File: src/rtl/mem_wb_stage_if.sv
// ----------------------------------------------------------------------------
// mem_wb_stage_if
// Bundles the M-stage inputs and the W-stage outputs of mem_wb_stage.
//   master : the EX/MEM side and the writeback/hazard consumers (testbench)
//   slave  : mem_wb_stage itself
// Signals:
//   regwriteM, memtoRegM, memWriteM, aluOutM, writeDataM, writeRegM  (M stage)
//   stallM                                                           (to hazard unit)
//   regwriteW, memtoRegW, readDataW, aluOutW, writeRegW, resultW     (W stage)
//   misalignM  only when MEM_ALIGN_CHECK_EN is defined
// ----------------------------------------------------------------------------
interface mem_wb_stage_if;
    logic        regwriteM;
    logic        memtoRegM;
    logic        memWriteM;
    logic [31:0] aluOutM;
    logic [31:0] writeDataM;
    logic [4:0]  writeRegM;
    logic        stallM;
    logic        regwriteW;
    logic        memtoRegW;
    logic [31:0] readDataW;
    logic [31:0] aluOutW;
    logic [4:0]  writeRegW;
    logic [31:0] resultW;
`ifdef MEM_ALIGN_CHECK_EN
    logic        misalignM;
`endif

    modport master (
`ifdef MEM_ALIGN_CHECK_EN
        input  misalignM,
`endif
        output regwriteM, memtoRegM, memWriteM, aluOutM, writeDataM, writeRegM,
        input  stallM, regwriteW, memtoRegW, readDataW, aluOutW, writeRegW, resultW
    );

    modport slave (
`ifdef MEM_ALIGN_CHECK_EN
        output misalignM,
`endif
        input  regwriteM, memtoRegM, memWriteM, aluOutM, writeDataM, writeRegM,
        output stallM, regwriteW, memtoRegW, readDataW, aluOutW, writeRegW, resultW
    );
endinterface

File: src/rtl/mem_wb_stage.sv
// ----------------------------------------------------------------------------
// mem_wb_stage
// Memory stage plus MEM/WB pipeline register of the 5-stage MIPS core.
// Holds the word-addressed data memory, models a fixed access latency of
// MEM_LAT extra cycles per load/store (stallM high while in flight) and
// registers the writeback control/data.
// Ports:
//   clk    rising-edge clock
//   clr_n  asynchronous active-low reset
//   bus    mem_wb_stage_if.slave (M inputs, stallM, W outputs)
// Parameters:
//   DEPTH    data memory words (power of two, >= 4)
//   MEM_LAT  extra cycles per memory access, 0..7
// Optional feature: define MEM_ALIGN_CHECK_EN to flag misaligned accesses on
// misalignM; such accesses complete at once, suppress the store and bubble W.
//
// state | meaning
// IDLE  | no access in flight; non-memory ops and MEM_LAT=0 ops complete here
// BUSY  | access in flight; cnt counts down to the completion cycle
// ----------------------------------------------------------------------------
module mem_wb_stage #(
    parameter int DEPTH   = 64,
    parameter int MEM_LAT = 2
) (
    input  logic          clk,
    input  logic          clr_n,
    mem_wb_stage_if.slave bus
);
    localparam int         IDX  = $clog2(DEPTH);
    localparam logic [2:0] LAT3 = 3'(MEM_LAT);

    typedef enum logic {IDLE = 1'b0, BUSY = 1'b1} state_t;

    state_t          state_q, state_d;
    logic [2:0]      cnt_q, cnt_d;
    logic            acc, misalign, stall, done, mem_we;
    logic [IDX-1:0]  idx;
    logic [31:0]     rdata;
    logic [31:0]     mem_q [DEPTH];

    logic            regwrite_w_q, regwrite_w_d;
    logic            memtoreg_w_q, memtoreg_w_d;
    logic [31:0]     readdata_w_q, readdata_w_d;
    logic [31:0]     aluout_w_q, aluout_w_d;
    logic [4:0]      writereg_w_q, writereg_w_d;

    assign acc = bus.memtoRegM | bus.memWriteM;
    // Upper address bits beyond the index are dropped, so addresses wrap.
    assign idx = bus.aluOutM[IDX+1:2];

`ifdef MEM_ALIGN_CHECK_EN
    assign misalign      = acc & (bus.aluOutM[1:0] != 2'b00);
    assign bus.misalignM = misalign;
`else
    assign misalign = 1'b0;
`endif

    // State register
    always_ff @(posedge clk or negedge clr_n) begin
        if (!clr_n) begin
            state_q <= IDLE;
            cnt_q   <= 3'd0;
        end else begin
            state_q <= state_d;
            cnt_q   <= cnt_d;
        end
    end

    // Next-state logic
    always_comb begin
        state_d = state_q;
        cnt_d   = cnt_q;
        unique case (state_q)
            IDLE: if (acc && (LAT3 != 3'd0) && !misalign) begin
                state_d = BUSY;
                cnt_d   = LAT3 - 3'd1;
            end
            BUSY: if (cnt_q != 3'd0) cnt_d = cnt_q - 3'd1;
                  else               state_d = IDLE;
            default: state_d = IDLE;
        endcase
    end

    // Outputs. Gating with clr_n keeps stallM low and blocks any memory
    // write while reset is held, even if upstream is still presenting an op.
    always_comb begin
        stall = 1'b0;
        done  = 1'b0;
        if (clr_n) begin
            unique case (state_q)
                IDLE: begin
                    stall = acc & (LAT3 != 3'd0) & ~misalign;
                    done  = ~stall;
                end
                BUSY: begin
                    stall = (cnt_q != 3'd0);
                    done  = (cnt_q == 3'd0);
                end
                default: ;
            endcase
        end
    end

    assign bus.stallM = stall;
    assign mem_we     = done & bus.memWriteM & ~misalign;
    // Asynchronous read, sampled at the same edge as a write: an illegal
    // load+store therefore returns the pre-write word.
    assign rdata      = mem_q[idx];

    always_ff @(posedge clk) begin
        if (mem_we) mem_q[idx] <= bus.writeDataM;
    end

    // W register next values: load on a clean completion, bubble on stall or
    // on a misaligned completion, otherwise hold.
    always_comb begin
        regwrite_w_d = regwrite_w_q;
        memtoreg_w_d = memtoreg_w_q;
        readdata_w_d = readdata_w_q;
        aluout_w_d   = aluout_w_q;
        writereg_w_d = writereg_w_q;
        if (done && !misalign) begin
            regwrite_w_d = bus.regwriteM;
            memtoreg_w_d = bus.memtoRegM;
            readdata_w_d = rdata;
            aluout_w_d   = bus.aluOutM;
            writereg_w_d = bus.writeRegM;
        end else if (stall || done) begin
            regwrite_w_d = 1'b0;
            memtoreg_w_d = 1'b0;
        end
    end

    always_ff @(posedge clk or negedge clr_n) begin
        if (!clr_n) begin
            regwrite_w_q <= 1'b0;
            memtoreg_w_q <= 1'b0;
            readdata_w_q <= 32'd0;
            aluout_w_q   <= 32'd0;
            writereg_w_q <= 5'd0;
        end else begin
            regwrite_w_q <= regwrite_w_d;
            memtoreg_w_q <= memtoreg_w_d;
            readdata_w_q <= readdata_w_d;
            aluout_w_q   <= aluout_w_d;
            writereg_w_q <= writereg_w_d;
        end
    end

    assign bus.regwriteW = regwrite_w_q;
    assign bus.memtoRegW = memtoreg_w_q;
    assign bus.readDataW = readdata_w_q;
    assign bus.aluOutW   = aluout_w_q;
    assign bus.writeRegW = writereg_w_q;
    assign bus.resultW   = memtoreg_w_q ? readdata_w_q : aluout_w_q;
endmodule

File: src/flat_wrapper.sv
// flat-port wrapper written by rule: the top's interface ports become plain ports
module mem_wb_stage_flat 
#(
    parameter int DEPTH   = 64,
    parameter int MEM_LAT = 2
)
  (clk, clr_n, bus_regwriteM, bus_memtoRegM, bus_memWriteM, bus_aluOutM, bus_writeDataM, bus_writeRegM, bus_stallM, bus_regwriteW, bus_memtoRegW, bus_readDataW, bus_aluOutW, bus_writeRegW, bus_resultW);
  mem_wb_stage_if bus_i ();
  input  logic clk;
  input  logic clr_n;
  input wire logic [$bits(bus_i.regwriteM)-1:0] bus_regwriteM;
  input wire logic [$bits(bus_i.memtoRegM)-1:0] bus_memtoRegM;
  input wire logic [$bits(bus_i.memWriteM)-1:0] bus_memWriteM;
  input wire logic [$bits(bus_i.aluOutM)-1:0] bus_aluOutM;
  input wire logic [$bits(bus_i.writeDataM)-1:0] bus_writeDataM;
  input wire logic [$bits(bus_i.writeRegM)-1:0] bus_writeRegM;
  output wire logic [$bits(bus_i.stallM)-1:0] bus_stallM;
  output wire logic [$bits(bus_i.regwriteW)-1:0] bus_regwriteW;
  output wire logic [$bits(bus_i.memtoRegW)-1:0] bus_memtoRegW;
  output wire logic [$bits(bus_i.readDataW)-1:0] bus_readDataW;
  output wire logic [$bits(bus_i.aluOutW)-1:0] bus_aluOutW;
  output wire logic [$bits(bus_i.writeRegW)-1:0] bus_writeRegW;
  output wire logic [$bits(bus_i.resultW)-1:0] bus_resultW;
  assign bus_i.regwriteM = bus_regwriteM;
  assign bus_i.memtoRegM = bus_memtoRegM;
  assign bus_i.memWriteM = bus_memWriteM;
  assign bus_i.aluOutM = bus_aluOutM;
  assign bus_i.writeDataM = bus_writeDataM;
  assign bus_i.writeRegM = bus_writeRegM;
  assign bus_stallM = bus_i.stallM;
  assign bus_regwriteW = bus_i.regwriteW;
  assign bus_memtoRegW = bus_i.memtoRegW;
  assign bus_readDataW = bus_i.readDataW;
  assign bus_aluOutW = bus_i.aluOutW;
  assign bus_writeRegW = bus_i.writeRegW;
  assign bus_resultW = bus_i.resultW;
  mem_wb_stage #(.DEPTH(DEPTH), .MEM_LAT(MEM_LAT)) u_core (.clk(clk), .clr_n(clr_n), .bus(bus_i));
endmodule
File: config.mk
export PLATFORM = asap7
export DESIGN_NAME = mem_wb_stage_flat
export DESIGN_NICKNAME = d
export VERILOG_FILES = /design/src/rtl/mem_wb_stage_if.sv /design/src/rtl/mem_wb_stage.sv /design/src/flat_wrapper.sv
export SDC_FILE = /design/constraint.sdc
export NUM_CORES = 2
export LEC_CHECK = 0
export BUFFER_PORTS_ARGS = -buffer_cell BUFx2_ASAP7_75t_R
export CELL_PAD_IN_SITES_DETAIL_PLACEMENT = 0
export CELL_PAD_IN_SITES_GLOBAL_PLACEMENT = 1
export CORE_ASPECT_RATIO = 1.1
export CORE_UTILIZATION = 25
export CORNER = TC
export DETAILED_ROUTE_END_ITERATION = 16
export PLACE_DENSITY_LB_ADDON = 0.1
export SYNTH_ARGS = -nofsm -noshare
export SYNTH_HDL_FRONTEND = slang
export SYNTH_SLANG_ARGS = --single-unit
File: constraint.sdc
# times in ps, capacitances in fF
create_clock -name clk -period 450 [get_ports clk]
set_input_delay 90 -clock clk [delete_from_list [all_inputs] [get_ports clk]]
set_output_delay 90 -clock clk [all_outputs]
set_load 1 [all_outputs]
# After elaboration in Yosys (flattened, before gate mapping)
# Memory sizes are Yosys's and may differ from the RTL's. A register that Yosys moved wholly into a read port is not among the register bits.
# Index checks and enable logic that the tools add are counted.
[totals]
in_bits = 74
mem_bits_rw = 2048
memories = 1
regBits = 43
wordCells = 36
output_inout_bits = 104
[op_classes]
bitwise_logic = 4
n_addsub = 1
n_reduce_logical = 6
eq_ne = 2
muxes = 16
[memory_table]
columns = ["name", "words", "width", "rd", "rd_ports_with_merged_regs", "write_ports", "line_no", "rtl"]
rows = [
  ["u_core.mem_q", 64, 32, 1, 1, 1, "mem_wb_stage.sv:39", "logic [31:0] mem_q [DEPTH];"],
]
[op_table]
columns = ["operator", "count"]
rows = [
  ["two-way mux 32 bit", 1],
  ["two-way mux 1 bit", 9],
  ["two-way mux 3 bit", 2],
  ["one-hot mux 1 bit (2 select lines)", 3],
  ["one-hot mux 3 bit (2 select lines)", 1],
  ["logical NOT 3 bit", 1],
  ["nonzero test 3 bit", 1],
  ["subtractor 3 x 1 -> 3 bit (second input constant)", 1],
  ["inequality test 2 x 1 -> 1 bit (second input constant)", 1],
  ["inequality test 2 bit (second input constant)", 1],
  ["inverter 1 bit", 2],
  ["AND reduction 2 bit", 1],
  ["nonzero test 2 bit", 1],
  ["bitwise AND 1 bit", 1],
  ["logical NOT 1 bit", 1],
  ["logical OR 1 bit", 1],
  ["bitwise OR 1 bit", 1],
]

# Depth between registers and ports, before layout
[depth]
depth_word = 7
depth_mapped = 11

# Worst setup path after synthesis
# OpenSTA, ideal clock, no wires.
[synth_timing]
path_type = "input to register"
startpoint = "input bus_aluOutM[4]"
endpoint = "register u_core.readdata_w_q[11] (netlist: u_core.bus.readDataW[11]) (read register of u_core.mem_q)"
cell_stages = 9
path_slack_ps = 108.5
arrival_time_ps = 322.5
setup_time_ps = 19.0
t_required_ps = 431.0
path_cell_list = "BUFx6f > INVx3 > BUFx2 > BUFx2 > BUFx2 > OA21x2 > OAI21x1 > NAND2x1 > OA31x2"
[synth_rtl]
columns = ["element", "line_no", "rtl"]
rows = [
  ["start, declared", "flat_wrapper.sv:14", "input wire logic [$bits(bus_i.aluOutM)-1:0] bus_aluOutM;"],
  ["end, declared", "mem_wb_stage.sv:43", "logic [31:0] readdata_w_q, readdata_w_d;"],
]

# Worst setup path in the final report
[layout_timing]
startpoint = "register u_core.memtoreg_w_q (netlist: u_core.bus.memtoRegW)"
endpoint = "output bus_resultW[29]"
[layout_via]
elab_chain_cells = 1
[layout_rtl]
columns = ["element", "line_no", "rtl"]
rows = [
  ["start, declared", "mem_wb_stage.sv:42", "logic memtoreg_w_q, memtoreg_w_d;"],
  ["start signal, assigned", "mem_wb_stage.sv:143", "memtoreg_w_q <= memtoreg_w_d;"],
  ["two-way mux 32 bit", "mem_wb_stage.sv:155", "assign bus.resultW = memtoreg_w_q ? readdata_w_q : aluout_w_q;"],
  ["end, declared", "flat_wrapper.sv:23", "output wire logic [$bits(bus_i.resultW)-1:0] bus_resultW;"],
]
# No other way between the ends.

==> summary.txt <==
Global route
  – Vias in the first global route: roughly 85,000
  – Largest net degree at the start of global routing: 64
  – First-pass GRT wire length: 71.2 mm
  – Total GRT Usage: 0.105
  – GR Overflow Total: 0

Hold path
  – Worst min path class: primary input to flop

Placed design
  – HPWL after detailed placement: 38.4 mm
  – Post-placement cell count: 11,800
  – Gpl congestion: slightly below 0.6
  – IO Port Bufs: 177

Cells and area
  – Final net count: around 11,000
  – Area of the multi-input gates: 660 um2
  – Storage element area: between 600 and 700 um2
  – Final Core Density: 0.277
  – Antenna diodes: 0
  – Layout fillers: 24,700
  – Fraction of layout cells with a size suffix above 1: 0.230
  – Finished Layout Cells: 12,300
  – Layout Area Growth over Synthesis: 10.3%

STA
  – Final Cycle Share: 0.941
  – Relative slew margins: 0.197
  – Final setup vio count: 0
  – Unrepaired setup endpoints after global routing: false
  – Crit path time final: 423 ps
  – Final slew viol count: 0
  – Final hold vios: 0
  – Clock skew: 12.5 ps
  – Worst Tran Pin Value: 257 ps
  – FMAX: about 2.4 GHz

Yosys
  – Avg Inst Size Synth: about 0.13 um2
  – Cell Area, Synth: around 0.0014 mm2
  – Yosys reg bits: 2,123
  – Async SR Flop Fraction: 0.0353
  – Seq/Total Area, Yosys: 0.442
  – Cell with the most instances after synthesis: AO21x1
  – Cell taking the most area after synthesis: DFFHQNx1
  – Synth top area cells: DFFHQNx1 42%, AO21x1 14%, NOR2x1 13%, NAND2x1 4.2%, BUFx2 3.5%
  – Synth cell types: 40
  – Ys Warns: 1
  – Commonest cells post-synth: 2,258 x AO21x1, 2,116 x NOR2x1, 2,048 x DFFHQNx1
  – Area share of the largest cell type after synthesis: 0.422
  – Mapped Cells: 10,800
  – Synth Flop Type: DFFHQNx1

Floorplan
  – IO Count: 178
  – Die width: approximately 74 um
  – Core footprint: approximately 0.0056 mm2
  – Die Ht: 80.9 um
  – Starting density of the core: 0.251
  – Die area: around 0.006 mm2
  – # rows: a little under 300

Power and ir drop
  – Max IR drop VDD: roughly 0.0038 V
  – PD cells: around 11,000 mW/mm2
  – Total power: ~17 mW
  – Leak Pwr: 1500 nW

Route
  – M3 WL: around 26 mm
  – M2 wire length: roughly 24 mm
  – M4 Wirelength: around 3.6 mm
  – Drt first pass iters: 6
  – Post-route ant nets: 0
  – DRC viols: 0
  – Routed vias: around 100k
  – Routed WL: ~55 mm
  – Drt initial violations: 2,552
  – Wire per inst: 4.45 um
  – Vias per inst: roughly 8.4

CTS
  – Clock sink total: ~2,100
  – Root buf cell: BUFx16f
  – CTS max path bufs: 4
  – Clk slew on worst S/H paths: around 17 ps
  – CTS tree: built
  – H-tree depth: 4
  – Num CTS Buffers: ~140
  – Clock latency on the worst-skew pair: between 100 and 150 ps

Flow run
  – Max-capacitance violation count: 0

Worst setup path
  – Startpoint types: flop
  – R2R Setup Slk: 32 ps
  – CP max FO: 52
  – CP arrival: approximately 330 ps
  – Worst reg2reg path endpoint: u_core.mem_q[28][31]$_DFFE_PP_
  – Path type of the worst setup path: flop to primary output
  – CP Launch Point: u_core.bus.memtoRegW$_DFFE_PN0P_
  – Crit. End Element: primary output
  – Worst reg2reg path depth: 7
  – WP data required: 360 ps
  – Reg-to-reg critical path startpoint: u_core.cnt_q[2]$_DFFE_PN0P_
  – Setup crit end: bus_resultW[29]

Run status
  – Status: completed
-- area by class of cell --
cell class	instances	area share
flip-flops and latches	2123	0.401
repair buffers	1293	0.0901
tie cells	75	0.00210
clock buffers	221	0.0464
clock inverters	22	0.00137
multi-input cells	6945	0.423
well taps	875	0.0164
inverters	701	0.0199
-- cell usage in the layout, fill, tap and decap left out, types with 75 or more instances in the layout --
master	instances
TIEHIx1	75
AO221x1	178
BUFx2	371
DFFHQNx1	2048
BUFx3	453
NAND2x1	686
BUFx6f	454
OR2x2	191
NOR2x1	2116
OA211x2	358
OA21x2	231
AND3x1	122
AND2x2	163
AO21x1	2257
BUFx24	139
DFFASRHQNx1	75
AO32x1	75
INVx1	697
OAI21x1	222
-- how the worst min path moves through the flow --
stage                                                start                          endpoint  slack, ps  depth (start not counted)
after floorplan           u_core.bus.regwriteW$_DFFE_PN0P_  u_core.bus.regwriteW$_DFFE_PN0P_         55                          1
after global placement    u_core.bus.regwriteW$_DFFE_PN0P_  u_core.bus.regwriteW$_DFFE_PN0P_         57                          1
after detailed placement  u_core.bus.regwriteW$_DFFE_PN0P_  u_core.bus.regwriteW$_DFFE_PN0P_         58                          1
after CTS                               bus_writeDataM[24]     u_core.mem_q[4][24]$_DFFE_PP_        0.2                          3
after global routing                     bus_writeDataM[7]      u_core.mem_q[7][7]$_DFFE_PP_         24                          2
final                                   bus_writeDataM[24]     u_core.mem_q[4][24]$_DFFE_PP_         38                          3
-- stage by stage --
stage	instance area (um2)	TNS [ps]	setup WS, ps	hold WS [ps]
after floorplan	1420	0	109	55.1
after global placement	1470	-183	-34.1	57.4
after detailed placement	1470	-226	-35.1	57.6
after CTS	1560	-9.81	-3.66	0.241
after global routing	1560	0	2.89	24.4
final	1560	0	26.6	38.2
-- cells by family (layout without fill, tap and decap cells) --
kind of cell,Yosys count,after routing,synth area share
AOI/OAI and AO/OA,3577,3577,0.257
buffers and inverters,1780,2237,0.0914
DFF,2123,2123,0.442
other,1,75,0.0000309
and+or+nand+nor,3368,3368,0.210
-- critical path: stages, from the launching register on --
cell,delay (ps)
DFFASRHQNx1,65
BUFx12,40
NAND2x1,30
OA21x2,25
BUFx2,19
-- routing by layer --
| metal | GRT usage | up-vias | share of wire |
|---|---|---|---|
| M3 | 0.214 | 4826 | 0.47 |
| M5 | 0.0102 | 0 | 0.013 |
| M4 | 0.0233 | 347 | 0.067 |
| M6 | 0 | 0 | 0 |
| M1 | - | 36800 | - |
| M7 | 0 | - | 0 |
| M2 | 0.263 | 60700 | 0.45 |
-- timing repair --
action | 4_1_cts | 5_1_grt
hold buffers | 178 | 0
endpoints found under the hold margin | 284 | 0
gates resized for setup | 5 | 0
setup endpoints to repair | 16 | 0
setup buffers | 11 | 0
-- where the power goes --
group          leakage (nW)  internal [mW]  switching (mW)  total [mW]
combinational           928           1.95            1.62        3.57
clock                   117           3.57            2.21        5.78
sequential              454           7.23           0.728        7.96
-- registers in the layout (all words and copies together), names as in the netlist --
register	cells
u_core.mem_q	2048
u_core.bus.aluOutW	32
u_core.bus.readDataW	32
u_core.bus.writeRegW	5
u_core.cnt_q	3
u_core.bus.memtoRegW	1
u_core.bus.regwriteW	1
u_core.state_q	1
Power figures use the tool's default switching activity.
